Note: the PDK is modified. The flow below ran on ASAP7 with modified .lib files, in which the cells' delays, pin capacitances and power were randomly rescaled. The results are therefore not those of the original ASAP7. The other PDK files (.lef, .gds, wire RC) are unchanged.

--- src/rtl/hazard_ctrl_pkg.sv ---
// rtl/hazard_ctrl_pkg.sv - shared types and encodings for the hazard controller
package hazard_ctrl_pkg;

   localparam int REG_AW = 5;

   localparam logic [1:0] FWD_REGFILE = 2'd0;
   localparam logic [1:0] FWD_XM      = 2'd1;
   localparam logic [1:0] FWD_MW      = 2'd2;

   typedef struct packed {
      logic              valid;
      logic [REG_AW-1:0] dst;
      logic              is_load;
   } sb_entry_t;

   // Youngest producer wins: X beats M, anything older reads the regfile.
   function automatic logic [1:0] fwd_select(input logic hit_x, input logic hit_m);
      return hit_x ? FWD_XM : (hit_m ? FWD_MW : FWD_REGFILE);
   endfunction

endpackage

--- src/rtl/hazard_ctrl_if.sv ---
// rtl/hazard_ctrl_if.sv - decode/branch/memory inputs and pipeline control outputs
interface hazard_ctrl_if;
   import hazard_ctrl_pkg::*;

   logic              d_valid;
   logic [REG_AW-1:0] d_rs;
   logic              d_rs_used;
   logic [REG_AW-1:0] d_rt;
   logic              d_rt_used;
   logic              d_rwe;
   logic [REG_AW-1:0] d_dst;
   logic              d_is_load;
   logic              x_do_branch;
   logic              mem_busy;

   logic              stall_f;
   logic              bubble_dx;
   logic              flush_fd;
   logic              hold_all;
   logic [1:0]        fwd_a_sel;
   logic [1:0]        fwd_b_sel;
   logic              mem_timeout;
   logic [15:0]       stall_cycles;

   modport master (
      output d_valid, d_rs, d_rs_used, d_rt, d_rt_used, d_rwe, d_dst, d_is_load,
             x_do_branch, mem_busy,
      input  stall_f, bubble_dx, flush_fd, hold_all, fwd_a_sel, fwd_b_sel,
             mem_timeout, stall_cycles
   );

   modport slave (
      input  d_valid, d_rs, d_rs_used, d_rt, d_rt_used, d_rwe, d_dst, d_is_load,
             x_do_branch, mem_busy,
      output stall_f, bubble_dx, flush_fd, hold_all, fwd_a_sel, fwd_b_sel,
             mem_timeout, stall_cycles
   );

endinterface

--- src/rtl/hazard_ctrl_scoreboard.sv ---
// rtl/hazard_ctrl_scoreboard.sv - in-flight destination shift register and source match vectors
module hazard_scoreboard
   import hazard_ctrl_pkg::*;
#(
   parameter int NUM_STAGES = 3
) (
   input  logic                  clock,
   input  logic                  reset_n,
   input  logic                  hold_i,
   input  sb_entry_t             push_i,
   input  logic [REG_AW-1:0]     rs_i,
   input  logic                  rs_used_i,
   input  logic [REG_AW-1:0]     rt_i,
   input  logic                  rt_used_i,
   output logic [NUM_STAGES-1:0] match_a_o,
   output logic [NUM_STAGES-1:0] match_b_o,
   output logic [NUM_STAGES-1:0] load_o
);

   sb_entry_t [NUM_STAGES-1:0] entry_q;

   // Advance one stage per clock unless the whole pipeline is frozen.
   always_ff @(posedge clock or negedge reset_n) begin
      if (!reset_n) begin
         entry_q <= '0;
      end else if (!hold_i) begin
         entry_q <= {entry_q[NUM_STAGES-2:0], push_i};
      end
   end

   // Per-entry source comparison; register 0 is hardwired and never matches.
   always_comb begin
      match_a_o = '0;
      match_b_o = '0;
      load_o    = '0;
      for (int i = 0; i < NUM_STAGES; i++) begin
         match_a_o[i] = entry_q[i].valid && rs_used_i && (rs_i != '0) && (entry_q[i].dst == rs_i);
         match_b_o[i] = entry_q[i].valid && rt_used_i && (rt_i != '0) && (entry_q[i].dst == rt_i);
         load_o[i]    = entry_q[i].is_load;
      end
   end

endmodule

--- src/rtl/hazard_ctrl.sv ---
// rtl/hazard_ctrl.sv - pipeline hazard priority, forwarding select and stall counters
module hazard_ctrl
   import hazard_ctrl_pkg::*;
#(
   parameter int NUM_STAGES   = 3,
   parameter int FORWARD_EN   = 1,
   parameter int MAX_MEM_WAIT = 15
) (
   input logic          clock,
   input logic          reset_n,
   hazard_ctrl_if.slave bus
);

   localparam logic [NUM_STAGES-1:0] X_MASK   = NUM_STAGES'(1);
   localparam logic [NUM_STAGES-1:0] W_MASK   = X_MASK << (NUM_STAGES - 1);
   localparam logic [15:0]           MAX_WAIT = 16'(MAX_MEM_WAIT);

   logic [NUM_STAGES-1:0] match_a, match_b, entry_load;
   logic [NUM_STAGES-1:0] a_hit, b_hit, any_hit;
   logic                  raw_stall;
   sb_entry_t             push_entry;

   logic [15:0] busy_cnt_q, busy_cnt_d;
   logic        mem_timeout_q, mem_timeout_d;
   logic [15:0] stall_cycles_q, stall_cycles_d;

   hazard_scoreboard #(.NUM_STAGES(NUM_STAGES)) u_scoreboard (
      .clock     (clock),
      .reset_n   (reset_n),
      .hold_i    (bus.hold_all),
      .push_i    (push_entry),
      .rs_i      (bus.d_rs),
      .rs_used_i (bus.d_rs_used),
      .rt_i      (bus.d_rt),
      .rt_used_i (bus.d_rt_used),
      .match_a_o (match_a),
      .match_b_o (match_b),
      .load_o    (entry_load)
   );

   // Hazard detection: W never stalls; with bypass only a load sitting in X does.
   always_comb begin
      a_hit     = bus.d_valid ? match_a : '0;
      b_hit     = bus.d_valid ? match_b : '0;
      any_hit   = a_hit | b_hit;
      raw_stall = (FORWARD_EN != 0) ? |(any_hit & entry_load & X_MASK)
                                    : |(any_hit & ~W_MASK);
   end

   // Control priority: reset, then memory hold, then branch, then RAW hazard.
   always_comb begin
      bus.stall_f   = 1'b0;
      bus.bubble_dx = 1'b0;
      bus.flush_fd  = 1'b0;
      bus.hold_all  = 1'b0;
      if (!reset_n) begin
         bus.stall_f = 1'b0;
      end else if (bus.mem_busy) begin
         bus.hold_all = 1'b1;
         bus.stall_f  = 1'b1;
      end else if (bus.x_do_branch) begin
         bus.flush_fd  = 1'b1;
         bus.bubble_dx = 1'b1;
      end else if (raw_stall) begin
         bus.stall_f   = 1'b1;
         bus.bubble_dx = 1'b1;
      end
      bus.fwd_a_sel = (reset_n && FORWARD_EN != 0) ? fwd_select(a_hit[0], a_hit[1]) : FWD_REGFILE;
      bus.fwd_b_sel = (reset_n && FORWARD_EN != 0) ? fwd_select(b_hit[0], b_hit[1]) : FWD_REGFILE;
      push_entry.valid   = bus.d_valid && bus.d_rwe && (bus.d_dst != '0) && !bus.stall_f && !bus.flush_fd;
      push_entry.dst     = bus.d_dst;
      push_entry.is_load = bus.d_is_load;
   end

   // Next state of the busy run length, sticky timeout and saturating stall count.
   always_comb begin
      busy_cnt_d     = '0;
      mem_timeout_d  = mem_timeout_q;
      stall_cycles_d = stall_cycles_q;
      if (bus.mem_busy) begin
         busy_cnt_d = (busy_cnt_q >= MAX_WAIT) ? busy_cnt_q : busy_cnt_q + 16'd1;
         if (busy_cnt_d >= MAX_WAIT) begin
            mem_timeout_d = 1'b1;
         end
      end
      if (bus.stall_f && stall_cycles_q != 16'hFFFF) begin
         stall_cycles_d = stall_cycles_q + 16'd1;
      end
   end

   // Counter and flag registers.
   always_ff @(posedge clock or negedge reset_n) begin
      if (!reset_n) begin
         busy_cnt_q     <= '0;
         mem_timeout_q  <= 1'b0;
         stall_cycles_q <= '0;
      end else begin
         busy_cnt_q     <= busy_cnt_d;
         mem_timeout_q  <= mem_timeout_d;
         stall_cycles_q <= stall_cycles_d;
      end
   end

   assign bus.mem_timeout  = mem_timeout_q;
   assign bus.stall_cycles = stall_cycles_q;

endmodule
--- src/flat_wrapper.sv ---
// flat-port wrapper written by rule: the top's interface ports become plain ports
module hazard_ctrl_flat import hazard_ctrl_pkg::*;
#(
   parameter int NUM_STAGES   = 3,
   parameter int FORWARD_EN   = 1,
   parameter int MAX_MEM_WAIT = 15
)
  (clock, reset_n, bus_d_valid, bus_d_rs, bus_d_rs_used, bus_d_rt, bus_d_rt_used, bus_d_rwe, bus_d_dst, bus_d_is_load, bus_x_do_branch, bus_mem_busy, bus_stall_f, bus_bubble_dx, bus_flush_fd, bus_hold_all, bus_fwd_a_sel, bus_fwd_b_sel, bus_mem_timeout, bus_stall_cycles);
  hazard_ctrl_if bus_i ();
  input logic clock;
  input logic reset_n;
  input wire logic [$bits(bus_i.d_valid)-1:0] bus_d_valid;
  input wire logic [$bits(bus_i.d_rs)-1:0] bus_d_rs;
  input wire logic [$bits(bus_i.d_rs_used)-1:0] bus_d_rs_used;
  input wire logic [$bits(bus_i.d_rt)-1:0] bus_d_rt;
  input wire logic [$bits(bus_i.d_rt_used)-1:0] bus_d_rt_used;
  input wire logic [$bits(bus_i.d_rwe)-1:0] bus_d_rwe;
  input wire logic [$bits(bus_i.d_dst)-1:0] bus_d_dst;
  input wire logic [$bits(bus_i.d_is_load)-1:0] bus_d_is_load;
  input wire logic [$bits(bus_i.x_do_branch)-1:0] bus_x_do_branch;
  input wire logic [$bits(bus_i.mem_busy)-1:0] bus_mem_busy;
  output wire logic [$bits(bus_i.stall_f)-1:0] bus_stall_f;
  output wire logic [$bits(bus_i.bubble_dx)-1:0] bus_bubble_dx;
  output wire logic [$bits(bus_i.flush_fd)-1:0] bus_flush_fd;
  output wire logic [$bits(bus_i.hold_all)-1:0] bus_hold_all;
  output wire logic [$bits(bus_i.fwd_a_sel)-1:0] bus_fwd_a_sel;
  output wire logic [$bits(bus_i.fwd_b_sel)-1:0] bus_fwd_b_sel;
  output wire logic [$bits(bus_i.mem_timeout)-1:0] bus_mem_timeout;
  output wire logic [$bits(bus_i.stall_cycles)-1:0] bus_stall_cycles;
  assign bus_i.d_valid = bus_d_valid;
  assign bus_i.d_rs = bus_d_rs;
  assign bus_i.d_rs_used = bus_d_rs_used;
  assign bus_i.d_rt = bus_d_rt;
  assign bus_i.d_rt_used = bus_d_rt_used;
  assign bus_i.d_rwe = bus_d_rwe;
  assign bus_i.d_dst = bus_d_dst;
  assign bus_i.d_is_load = bus_d_is_load;
  assign bus_i.x_do_branch = bus_x_do_branch;
  assign bus_i.mem_busy = bus_mem_busy;
  assign bus_stall_f = bus_i.stall_f;
  assign bus_bubble_dx = bus_i.bubble_dx;
  assign bus_flush_fd = bus_i.flush_fd;
  assign bus_hold_all = bus_i.hold_all;
  assign bus_fwd_a_sel = bus_i.fwd_a_sel;
  assign bus_fwd_b_sel = bus_i.fwd_b_sel;
  assign bus_mem_timeout = bus_i.mem_timeout;
  assign bus_stall_cycles = bus_i.stall_cycles;
  hazard_ctrl #(.NUM_STAGES(NUM_STAGES), .FORWARD_EN(FORWARD_EN), .MAX_MEM_WAIT(MAX_MEM_WAIT)) u_core (.clock(clock), .reset_n(reset_n), .bus(bus_i));
endmodule
--- config.mk ---
export PLATFORM = asap7
export DESIGN_NAME = hazard_ctrl_flat
export DESIGN_NICKNAME = d
export VERILOG_FILES = /design/src/rtl/hazard_ctrl_pkg.sv /design/src/rtl/hazard_ctrl_if.sv /design/src/rtl/hazard_ctrl_scoreboard.sv /design/src/rtl/hazard_ctrl.sv /design/src/flat_wrapper.sv
export SDC_FILE = /design/constraint.sdc
export NUM_CORES = 1
export LEC_CHECK = 0
export BC_NLDM_LIB_FILES = /design/modified/asap7sc7p5t_AO_RVT_FF_nldm_211120.lib /design/modified/asap7sc7p5t_INVBUF_RVT_FF_nldm_220122.lib /design/modified/asap7sc7p5t_OA_RVT_FF_nldm_211120.lib /design/modified/asap7sc7p5t_SIMPLE_RVT_FF_nldm_211120.lib /design/modified/asap7sc7p5t_SEQ_RVT_FF_nldm_220123.lib
export BUFFER_PORTS_ARGS = -buffer_cell BUFx2_ASAP7_75t_R
export CELL_PAD_IN_SITES_DETAIL_PLACEMENT = 0
export CELL_PAD_IN_SITES_GLOBAL_PLACEMENT = 1
export CORE_UTILIZATION = 42
export CORNER = BC
export DETAILED_ROUTE_END_ITERATION = 10
export HOLD_SLACK_MARGIN = 3.0
export PLACE_DENSITY = 0.75
export SLEW_MARGIN = 10
export SYNTH_ARGS = -nofsm -noshare
export SYNTH_HDL_FRONTEND = slang
export SYNTH_SLANG_ARGS = --single-unit
--- constraint.sdc ---
# times in ps, capacitances in fF
create_clock -name clock -period 240 [get_ports clock]
set_input_delay 24 -clock clock [delete_from_list [all_inputs] [get_ports clock]]
set_output_delay 24 -clock clock [all_outputs]
set_load 5 [all_outputs]
--- asap7_excerpts/config.mk ---
# Some lines of asap7/config.mk
# A value set with ?= is a default, which the design's own settings replace.
export DONT_USE_CELLS          = *x1p*_ASAP7* *xp*_ASAP7*
export DONT_USE_CELLS          += SDF* ICG*
export MIN_ROUTING_LAYER       ?= M2
export MIN_CLK_ROUTING_LAYER   ?= M4
export MAX_ROUTING_LAYER       ?= M7
--- asap7_excerpts/tech.lef ---
# Some lines of asap7/lef/asap7_tech_1x_201209.lef
LAYER M2
  TYPE ROUTING ;
  DIRECTION HORIZONTAL ;
  WIDTH 0.018 ;
  PITCH 0.045 0.036 ;
END M2
LAYER M3
  TYPE ROUTING ;
  DIRECTION VERTICAL ;
  PITCH 0.036 ;
  WIDTH 0.018 ;
END M3
LAYER M4
  TYPE ROUTING ;
  DIRECTION HORIZONTAL ;
  PITCH 0.048 ;
  WIDTH 0.024 ;
END M4
LAYER M5
  TYPE ROUTING ;
  DIRECTION VERTICAL ;
  PITCH 0.048 ;
  WIDTH 0.024 ;
END M5
LAYER M6
  TYPE ROUTING ;
  DIRECTION HORIZONTAL ;
  PITCH 0.064 ;
  WIDTH 0.032 ;
END M6
LAYER M7
  TYPE ROUTING ;
  DIRECTION VERTICAL ;
  PITCH 0.064 ;
  WIDTH 0.032 ;
  TYPE ROUTING ;
  DIRECTION VERTICAL ;
END M7
# Some lines of asap7/lef/asap7sc7p5t_28_R_1x_220121a.lef
SITE asap7sc7p5t
  CLASS CORE ;
  SIZE 0.054 BY 0.270 ;
END asap7sc7p5t
--- asap7_excerpts/setRC.tcl ---
# Some lines of asap7/setRC.tcl
# Resistance in kohm and capacitance in fF, per um of wire. Final timing uses extracted values instead.
set_layer_rc -layer M2 -resistance 4.62311E-02 -capacitance 1.84542E-01
set_layer_rc -layer M3 -resistance 3.63251E-02 -capacitance 1.53955E-01
set_layer_rc -layer M4 -resistance 2.03083E-02 -capacitance 1.89434E-01
set_layer_rc -layer M5 -resistance 1.93005E-02 -capacitance 1.71593E-01
set_layer_rc -layer M6 -resistance 1.18619E-02 -capacitance 1.76146E-01
set_layer_rc -layer M7 -resistance 1.25311E-02 -capacitance 1.47030E-01
set_wire_rc -signal -resistance 3.23151E-02 -capacitance 1.73323E-01
set_wire_rc -clock -resistance 5.13971E-02 -capacitance 1.44549E-01
--- asap7_excerpts/modified/cells.lib ---
/* Modified .lib (not the original ASAP7 values) */
/* An excerpt, not the whole library; the values are the modified ones that the flow read. Cells:
   for some kinds of gate, the type with the most total area after synthesis. Some cells of the
   worst setup path after layout are included. Some of that path's arcs have their delay table, with
   only the index points near the path's slews and loads. Further tables are examples, with their
   first few index points only. Units and nominal conditions, the same in each file, are given once.
   Everything else is left out. */
/* /design/modified/asap7sc7p5t_AO_RVT_FF_nldm_211120.lib (modified) */
library (asap7sc7p5t_AO_RVT_FF_nldm_211120) {
  delay_model : table_lookup;
  capacitive_load_unit (1,ff);
  leakage_power_unit : "1pW";
  time_unit : "1ps";
  voltage_unit : "1V";
  nom_voltage : 0.77;
  lu_table_template (delay_template_7x7_x1) {
    variable_1 : input_net_transition;
    variable_2 : total_output_net_capacitance;
  }
  cell (AOI21x1_ASAP7_75t_R) {
    area : 0.11664;
    leakage_power () {
      value : 51.7073;
    }
    pin (Y) {
      direction : output;
      function : "(!A1 * !B) + (!A2 * !B)";
      timing () {
        related_pin : "A1";
        timing_sense : negative_unate;
        timing_type : combinational;
        cell_rise (delay_template_7x7_x1) {
          index_1 ("5, 10");
          index_2 ("0.36, 0.72, 1.44");
          values ( \
            "5.37133, 6.30393, 8.08088", \
            "6.21752, 7.25429, 9.06201" \
          );
        }
      }
    }
    pin (A1) {
      direction : input;
      capacitance : 1.46295;
    }
    pin (A2) {
      direction : input;
      capacitance : 1.28593;
    }
    pin (B) {
      direction : input;
      capacitance : 1.46511;
    }
  }
}
/* /design/modified/asap7sc7p5t_INVBUF_RVT_FF_nldm_220122.lib (modified) */
library (asap7sc7p5t_INVBUF_RVT_FF_nldm_211120) {
  lu_table_template (delay_template_7x7_x1) {
    variable_1 : input_net_transition;
    variable_2 : total_output_net_capacitance;
  }
  cell (BUFx2_ASAP7_75t_R) {
    area : 0.0729;
    leakage_power () {
      value : 88.7182;
    }
    pin (Y) {
      direction : output;
      function : "A";
    }
    pin (A) {
      direction : input;
      capacitance : 0.796318;
    }
  }
  cell (BUFx3_ASAP7_75t_R) {
    area : 0.08748;
    pin (Y) {
      direction : output;
      function : "A";
      timing () {
        related_pin : "A";
        timing_sense : positive_unate;
        timing_type : combinational;
        cell_rise (delay_template_7x7_x1) {
          index_1 ("10, 20");
          index_2 ("1.44, 2.88, 5.76, 11.52");
          values ( \
            "12.8652, 14.482, 17.3111, 22.5121", \
            "15.509, 17.1451, 19.9865, 25.1453" \
          );
        }
      }
    }
    pin (A) {
      direction : input;
      capacitance : 0.957048;
    }
  }
  cell (INVx1_ASAP7_75t_R) {
    area : 0.04374;
    leakage_power () {
      value : 23.4837;
    }
    pin (Y) {
      direction : output;
      function : "!A";
      timing () {
        related_pin : "A";
        timing_sense : negative_unate;
        timing_type : combinational;
        cell_rise (delay_template_7x7_x1) {
          index_1 ("20, 40, 80");
          index_2 ("0.72, 1.44, 2.88");
          values ( \
            "6.51475, 8.66595, 12.0557", \
            "8.68695, 11.5396, 16.0805", \
            "11.6759, 15.5926, 21.6457" \
          );
        }
      }
    }
    pin (A) {
      direction : input;
      capacitance : 0.622182;
    }
  }
}
/* /design/modified/asap7sc7p5t_OA_RVT_FF_nldm_211120.lib (modified) */
library (asap7sc7p5t_OA_RVT_FF_nldm_211120) {
  lu_table_template (delay_template_7x7_x1) {
    variable_1 : input_net_transition;
    variable_2 : total_output_net_capacitance;
  }
  power_lut_template (power_template_7x7_x1) {
    variable_1 : input_transition_time;
    variable_2 : total_output_net_capacitance;
  }
  cell (OA211x2_ASAP7_75t_R) {
    area : 0.11664;
    leakage_power () {
      value : 93.3895;
    }
    pin (Y) {
      direction : output;
      function : "(A1 * B * C) + (A2 * B * C)";
      timing () {
        related_pin : "A2";
        timing_sense : positive_unate;
        timing_type : combinational;
        cell_rise (delay_template_7x7_x1) {
          index_1 ("10, 20");
          index_2 ("1.44, 2.88");
          values ( \
            "24.1355, 27.5684", \
            "27.5344, 30.944" \
          );
        }
      }
      internal_power () {
        related_pin : "C";
        when : "(!A1 * A2 * B)";
        rise_power (power_template_7x7_x1) {
          index_1 ("5, 10, 20");
          index_2 ("1.44, 2.88");
          values ( \
            "0.29992, 0.307761", \
            "0.297139, 0.304714", \
            "0.293687, 0.300086" \
          );
        }
      }
    }
    pin (A1) {
      direction : input;
      capacitance : 0.562813;
    }
    pin (A2) {
      direction : input;
      capacitance : 0.593236;
    }
    pin (B) {
      direction : input;
      capacitance : 0.454498;
    }
    pin (C) {
      direction : input;
      capacitance : 0.465151;
    }
  }
}
/* /design/modified/asap7sc7p5t_SIMPLE_RVT_FF_nldm_211120.lib (modified) */
library (asap7sc7p5t_SIMPLE_RVT_FF_nldm_250407) {
  lu_table_template (delay_template_7x7) {
    variable_1 : input_net_transition;
    variable_2 : total_output_net_capacitance;
  }
  power_lut_template (power_template_7x7) {
    variable_1 : input_transition_time;
    variable_2 : total_output_net_capacitance;
  }
  cell (AND3x1_ASAP7_75t_R) {
    area : 0.08748;
    cell_leakage_power : 63.1927;
    leakage_power () {
      value : 63.1927;
    }
    pin (Y) {
      direction : output;
      function : "(A * B * C)";
    }
    pin (A) {
      direction : input;
      capacitance : 0.594523;
    }
    pin (B) {
      direction : input;
      capacitance : 0.557327;
    }
    pin (C) {
      direction : input;
      capacitance : 0.587329;
    }
  }
  cell (AND4x1_ASAP7_75t_R) {
    area : 0.10206;
    pin (Y) {
      direction : output;
      function : "(A * B * C * D)";
      timing () {
        related_pin : "C";
        timing_sense : positive_unate;
        timing_type : combinational;
        cell_rise (delay_template_7x7) {
          index_1 ("5, 10, 20, 40");
          index_2 ("0.72, 1.44");
          values ( \
            "25.4736, 28.9366", \
            "26.3758, 29.8416", \
            "28.0997, 31.5566", \
            "30.738, 34.3058" \
          );
        }
      }
    }
    pin (A) {
      direction : input;
      capacitance : 0.598407;
    }
    pin (B) {
      direction : input;
      capacitance : 0.558612;
    }
    pin (C) {
      direction : input;
      capacitance : 0.557021;
    }
    pin (D) {
      direction : input;
      capacitance : 0.573351;
    }
  }
  cell (NAND2x1_ASAP7_75t_R) {
    area : 0.08748;
    cell_leakage_power : 95.6599;
    leakage_power () {
      value : 95.6599;
    }
    pin (Y) {
      direction : output;
      function : "(!A) + (!B)";
      timing () {
        related_pin : "A";
        timing_sense : negative_unate;
        timing_type : combinational;
        cell_rise (delay_template_7x7) {
          index_1 ("5, 10, 20");
          index_2 ("0.72, 1.44");
          values ( \
            "7.13454, 8.97662", \
            "8.64246, 10.4955", \
            "11.3108, 13.5156" \
          );
        }
      }
    }
    pin (A) {
      direction : input;
      capacitance : 1.04661;
    }
    pin (B) {
      direction : input;
      capacitance : 1.04813;
    }
  }
  cell (NOR2x1_ASAP7_75t_R) {
    area : 0.08748;
    cell_leakage_power : 45.4142;
    leakage_power () {
      value : 45.4142;
    }
    pin (Y) {
      direction : output;
      function : "(!A * !B)";
      timing () {
        related_pin : "B";
        timing_sense : negative_unate;
        timing_type : combinational;
        cell_fall (delay_template_7x7) {
          index_1 ("10, 20, 40");
          index_2 ("1.44, 2.88, 5.76");
          values ( \
            "7.8022, 10.8181, 16.6667", \
            "9.82679, 13.4249, 19.3597", \
            "12.4845, 17.2064, 24.5565" \
          );
        }
      }
    }
    pin (A) {
      direction : input;
      capacitance : 1.51432;
    }
    pin (B) {
      direction : input;
      capacitance : 1.53482;
    }
  }
  cell (OR5x1_ASAP7_75t_R) {
    area : 0.11664;
    cell_leakage_power : 38.1161;
    leakage_power () {
      value : 38.1161;
    }
    pin (Y) {
      direction : output;
      function : "(A) + (B) + (C) + (D) + (E)";
      timing () {
        related_pin : "A";
        timing_sense : positive_unate;
        timing_type : combinational;
        cell_rise (delay_template_7x7) {
          index_1 ("5, 10, 20");
          index_2 ("0.72, 1.44, 2.88");
          values ( \
            "9.11073, 10.7385, 13.6924", \
            "10.2652, 11.8928, 14.8538", \
            "12.1749, 13.8199, 16.7928" \
          );
        }
      }
    }
    pin (A) {
      direction : input;
      capacitance : 0.782929;
    }
    pin (B) {
      direction : input;
      capacitance : 0.72102;
    }
    pin (C) {
      direction : input;
      capacitance : 0.718254;
    }
    pin (D) {
      direction : input;
      capacitance : 0.718814;
    }
    pin (E) {
      direction : input;
      capacitance : 0.775076;
    }
  }
  cell (TIEHIx1_ASAP7_75t_R) {
    area : 0.04374;
    cell_leakage_power : 0.717822;
    leakage_power () {
      value : 0.717822;
    }
    pin (H) {
      direction : output;
      function : "1";
    }
  }
  cell (XOR2x2_ASAP7_75t_R) {
    area : 0.16038;
    cell_leakage_power : 186.11;
    leakage_power () {
      value : 186.11;
    }
    pin (Y) {
      direction : output;
      function : "(A * !B) + (!A * B)";
      timing () {
        related_pin : "A";
        timing_sense : non_unate;
        timing_type : combinational;
        cell_rise (delay_template_7x7) {
          index_1 ("20, 40, 80");
          index_2 ("1.44, 2.88");
          values ( \
            "33.8923, 37.1311", \
            "38.608, 41.8212", \
            "45.5249, 48.7469" \
          );
        }
      }
      internal_power () {
        related_pin : "B";
        rise_power (power_template_7x7) {
          index_1 ("5, 10, 20");
          index_2 ("1.44, 2.88, 5.76");
          values ( \
            "1.15518, 1.16724, 1.18715", \
            "1.14424, 1.15874, 1.17449", \
            "1.13804, 1.15165, 1.16929" \
          );
        }
      }
    }
    pin (A) {
      direction : input;
      capacitance : 1.16512;
    }
    pin (B) {
      direction : input;
      capacitance : 1.26564;
    }
  }
}
/* /design/modified/asap7sc7p5t_SEQ_RVT_FF_nldm_220123.lib (modified) */
library (asap7sc7p5t_SEQ_RVT_FF_nldm_220123) {
  lu_table_template (delay_template_7x7) {
    variable_1 : input_net_transition;
    variable_2 : total_output_net_capacitance;
  }
  power_lut_template (passive_power_template_7x1) {
    variable_1 : input_transition_time;
  }
  cell (DFFASRHQNx1_ASAP7_75t_R) {
    area : 0.37908;
    leakage_power () {
      value : 158.257;
    }
    pin (QN) {
      direction : output;
      function : "IQN";
      timing () {
        related_pin : "CLK";
        timing_sense : non_unate;
        timing_type : rising_edge;
        cell_fall (delay_template_7x7) {
          index_1 ("10, 20, 40, 80");
          index_2 ("2.88, 5.76");
          values ( \
            "35.7379, 42.8644", \
            "37.8133, 44.9402", \
            "40.8752, 48.0078", \
            "44.9539, 52.0833" \
          );
        }
      }
    }
    pin (CLK) {
      direction : input;
      capacitance : 0.483026;
      internal_power () {
        when : "(!D * !RESETN * !SETN * !QN)";
        rise_power (passive_power_template_7x1) {
          index_1 ("5, 10, 20");
          values ( \
            "0.377985, 0.372516, 0.367218" \
          );
        }
      }
    }
    pin (D) {
      direction : input;
      capacitance : 0.598492;
    }
    pin (RESETN) {
      direction : input;
      capacitance : 0.770793;
    }
    pin (SETN) {
      direction : input;
      capacitance : 1.11788;
    }
    ff (IQN,IQNN) {
      clear : "!SETN";
      clocked_on : "CLK";
      next_state : "!D";
      preset : "!RESETN";
    }
  }
}
(results with the modified .lib)
# Use of the excerpt's cells after synthesis
# lib_cell n area_um2
set synth_cells_by_type {}
lappend synth_cells_by_type {DFFASRHQNx1 46 17.438}
lappend synth_cells_by_type {XOR2x2 19 3.047}
lappend synth_cells_by_type {OA211x2 18 2.100}
lappend synth_cells_by_type {NOR2x1 22 1.925}
lappend synth_cells_by_type {INVx1 35 1.531}
lappend synth_cells_by_type {AND3x1 13 1.137}
lappend synth_cells_by_type {AND4x1 10 1.021}
lappend synth_cells_by_type {AOI21x1 7 0.816}
lappend synth_cells_by_type {OR5x1 6 0.700}
lappend synth_cells_by_type {BUFx2 6 0.437}
lappend synth_cells_by_type {NAND2x1 5 0.437}
lappend synth_cells_by_type {TIEHIx1 1 0.044}
lappend synth_cells_by_type {{other types (21)} 63 7.654}
lappend synth_cells_by_type {total 251 38.287}

# Worst setup path after layout, arc by arc
# Extracted parasitics: loads include the wires, and delays are computed at the effective capacitance, not at the whole load.
dict set report layout_path_start {
  path_kind {reg2out}
  launch_clock_arrival_ps 42.6
}
# lib_cell pins edges input_wire_delay_ps in_slew_ps fanout load_fF arc_delay_ps
set layout_path_arcs {}
lappend layout_path_arcs {DFFASRHQNx1 CLK->QN rise->fall 0.0 31.2 3 3.79 41.6}
lappend layout_path_arcs {XOR2x2 A->Y fall->rise 0.5 24.3 2 1.46 34.9}
lappend layout_path_arcs {AND3x1 B->Y rise->rise 0.1 11.2 1 0.62 21.1}
lappend layout_path_arcs {AND4x1 C->Y rise->rise 0.0 10.3 2 1.40 29.7}
lappend layout_path_arcs {OA211x2 A2->Y rise->rise 0.1 17.3 2 2.88 29.9}
lappend layout_path_arcs {NOR2x1 B->Y rise->fall 0.3 17.5 2 1.48 9.4}
lappend layout_path_arcs {INVx1 A->Y fall->rise 0.1 23.0 1 1.29 8.6}
lappend layout_path_arcs {BUFx3 A->Y rise->rise 0.2 10.4 1 5.14 16.6}
dict set report layout_path_end {
  arrival_ps 236.0
  required_time_ps 216.0
  path_slack_ps -20.0
}

(results with the modified .lib)
==> impl_metrics.ini <==
[clock_network]
htreeDepth = 2
path_clk_slew_ps = 32
cts_made_buffers = 5
cts_root_buffer = BUFx2
clock_latency_ps = 43
clkSinkCount = 46
cts_tree = done
cts_buffer_depth = 2

[setup_path]
startpoint = u_core.u_scoreboard.entry_q[3]$_DFFE_PN0N_
r2r_slack_ps = -14
crit_fanout = 3
worstPathArrival_ps = 236
rr_endpoint = u_core.bus.stall_cycles[12]$_DFFE_PN0P_
setup.worst_path.class = reg -> out
worst_setup_path_end_kind = output port
r2r-start = u_core.u_scoreboard.entry_q[3]$_DFFE_PN0N_
reg2regPathDepth = 8
required_ps = 216
cp-start-kind = flop

[sta]
fin_skew_ps = 5.01
fmax_mhz = 3850
period_minus_slack_ps = 260
finalMaxSlewViolations = 0
timing.final.ws_setup_ps = -20.0
period_share_pct = 108
finalSetupTns_ps = -208
rsz0062_at_grt = yes
hold_viol = 0
setup_violations = 20
worst_slew_pin_slew_ps = 104
hold_ws_ps = 5.27
max-slew-margin-rel_pct = 67.5

[outcome]
violations = setup timing
outcome = complete, but fails checks

[placed_design]
gp_congestion = 0.548
io_buffers = 48
dp_hpwl_um = 550
placedInstanceArea_um2 = 46.8

[die]
rows = 35
ios = 49
dieArea_um2 = 133
core-area_um2 = 89.8
die_y_um = 11.5
die_w_um = 11.5
initial_utilization_pct = 42.6

[global_routing]
grt_max_degree = 44
track_usage_pct = 6.85
overflow = 0
grt_pass1_wl_um = 1210
grt_pass1_vias = 2617

[job]
cap_violations = 0

[min_path]
hold_path.startpoint = bus_mem_busy
whs_path_depth = 2
hold_class = in -> reg
min_to = u_core.busy_cnt_q[2]$_DFF_PN0_

[layout]
layout.nets = 406
diodes = 0
drive_gt1_share_pct = 43.3
finalInstanceArea_um2 = 49.8
final_cell_mix = 55 x BUFx2, 46 x DFFASRHQNx1, 46 x TIEHIx1, 35 x INVx1, 34 x BUFx3
syn_to_final_growth_pct = 30.1
final_core_util_pct = 55.5
final_common_cell = BUFx2

[synth]
synthCells = 251
yosysUniqueCellTypes = 33
netlist_area_um2 = 38.3
syn-mean-instance-area_um2 = 0.153
yosysWarnings = 1
ys_seq_area_share_pct = 45.5
synth_flop_cell = DFFASRHQNx1
ys_seq_elements = 46
async_flop_share_pct = 100

[detailed_routing]
drt_pass1_iterations = 2
ant_nets = 0
via_per_inst = 6.12
drtIter0Drc = 46
drc_errors = 0
num_vias = 2773
totalWireLength_um = 740
wl_per_cell_um = 1.63

[power_and_ir_drop]
power.density_nw_per_um2 = 20500
cellLeakagePower_nw = 25.8
ir_drop_mv = 7.88
-- cells by family after synthesis --
kind of cell,after synthesis,share of synthesized area [%]
flops,46,45.5
simple gates,82,20.2
other cells,1,0.114
xor+xnor,34,14.5
compound gates,41,12.2
buf+inv,47,7.43
-- registers in the layout (all words and copies together), names as in the netlist --
name	cells
u_core.busy_cnt_q	16
u_core.bus.stall_cycles	16
u_core.u_scoreboard.load_o	1
u_core.u_scoreboard.entry_q	12
u_core.bus.mem_timeout	1
-- cell type report --
| class | count | area [um2] |
|---|---|---|
| repair buffers | 90 | 7.46 |
| tie cells | 46 | 2.01 |
| fillers | 515 | 40.0 |
| flip-flops and latches | 46 | 17.4 |
| clock buffers | 6 | 0.481 |
| clock inverters | 2 | 0.190 |
| well taps | 70 | 2.04 |
| multi-input cells | 157 | 18.6 |
| inverters | 36 | 1.59 |
-- power by group --
part | leakage [nW] | internal (mW) | switching [mW] | total [mW]
Combinational | 21.1 | 0.233 | 0.220 | 0.453
Clock | 0.416 | 0.0616 | 0.100 | 0.162
Sequential | 4.34 | 0.341 | 0.0639 | 0.405
-- layer usage --
metal | routed length, um | global-route usage (%) | vias to the layer above | part of all wire [%]
M1 | - | - | 1056 | -
M4 | 61 | 2.23 | 31 | 8.2
M3 | 384 | 14.8 | 136 | 52
M2 | 271 | 14.3 | 1550 | 37
M5 | 23 | 1.94 | 0 | 3.1
M7 | 0 | 0 | - | 0
M6 | 0 | 0 | 0 | 0
-- critical path, stage by stage (launching register included) --
cell	delay (ps)
DFFASRHQNx1	42
XOR2x2	35
AND3x1	21
AND4x1	30
OA211x2	30
NOR2x1	9
INVx1	9
BUFx3	17
-- synth_stat cells, drive strengths merged (5+ instances only) --
master,number,area [um2]
OA211,18,2.10
NOR2,22,1.92
AO21,6,0.525
XOR2,21,3.40
XNOR2,13,2.16
AND3,13,1.14
OR5,6,0.700
AOI21,7,0.816
AND2,8,0.700
INV,36,1.59
OR3,6,0.539
DFFASRHQN,46,17.4
AND4,11,1.14
NAND2,5,0.437
BUF,11,1.25
-- worst max-delay path by stage --
| stage | endpoint | slack [ps] | cells after the start |
|---|---|---|---|
| 3_3_place_gp | u_core.bus.stall_cycles[11]$_DFFE_PN0P_ | -4 | 6 |
| 2_1_floorplan | u_core.bus.stall_cycles[1]$_DFFE_PN0P_ | 2 | 8 |
| 6_report | bus_stall_f | -20 | 7 |
| 5_1_grt | bus_stall_f | -26 | 7 |
| 4_1_cts | bus_stall_f | -20 | 7 |
| 3_5_place_dp | u_core.bus.stall_cycles[13]$_DFFE_PN0P_ | -6 | 6 |
-- metrics by stage --
stage / instances / worst slack, ps / total power, mW
detailed placement: 428 / -5.81 / 0.856
CTS: 452 / -20.3 / 1.03
global placement: 428 / -4.37 / 0.853
global route: 453 / -26.2 / 1.05
floorplan: 296 / 1.96 / 0.698
finish: 453 / -20.0 / 1.02
-- repair_timing --
action | 4_1_cts | 5_1_grt
gates cloned | 1 | 0
hold buffers | 8 | 0
endpoints found under the hold margin | 17 | 0
resized for setup | 16 | 5
setup endpoints to repair | 20 | 21
setup buffers | 7 | 1
pin swaps | 11 | 3
Power figures use the tool's default switching activity.
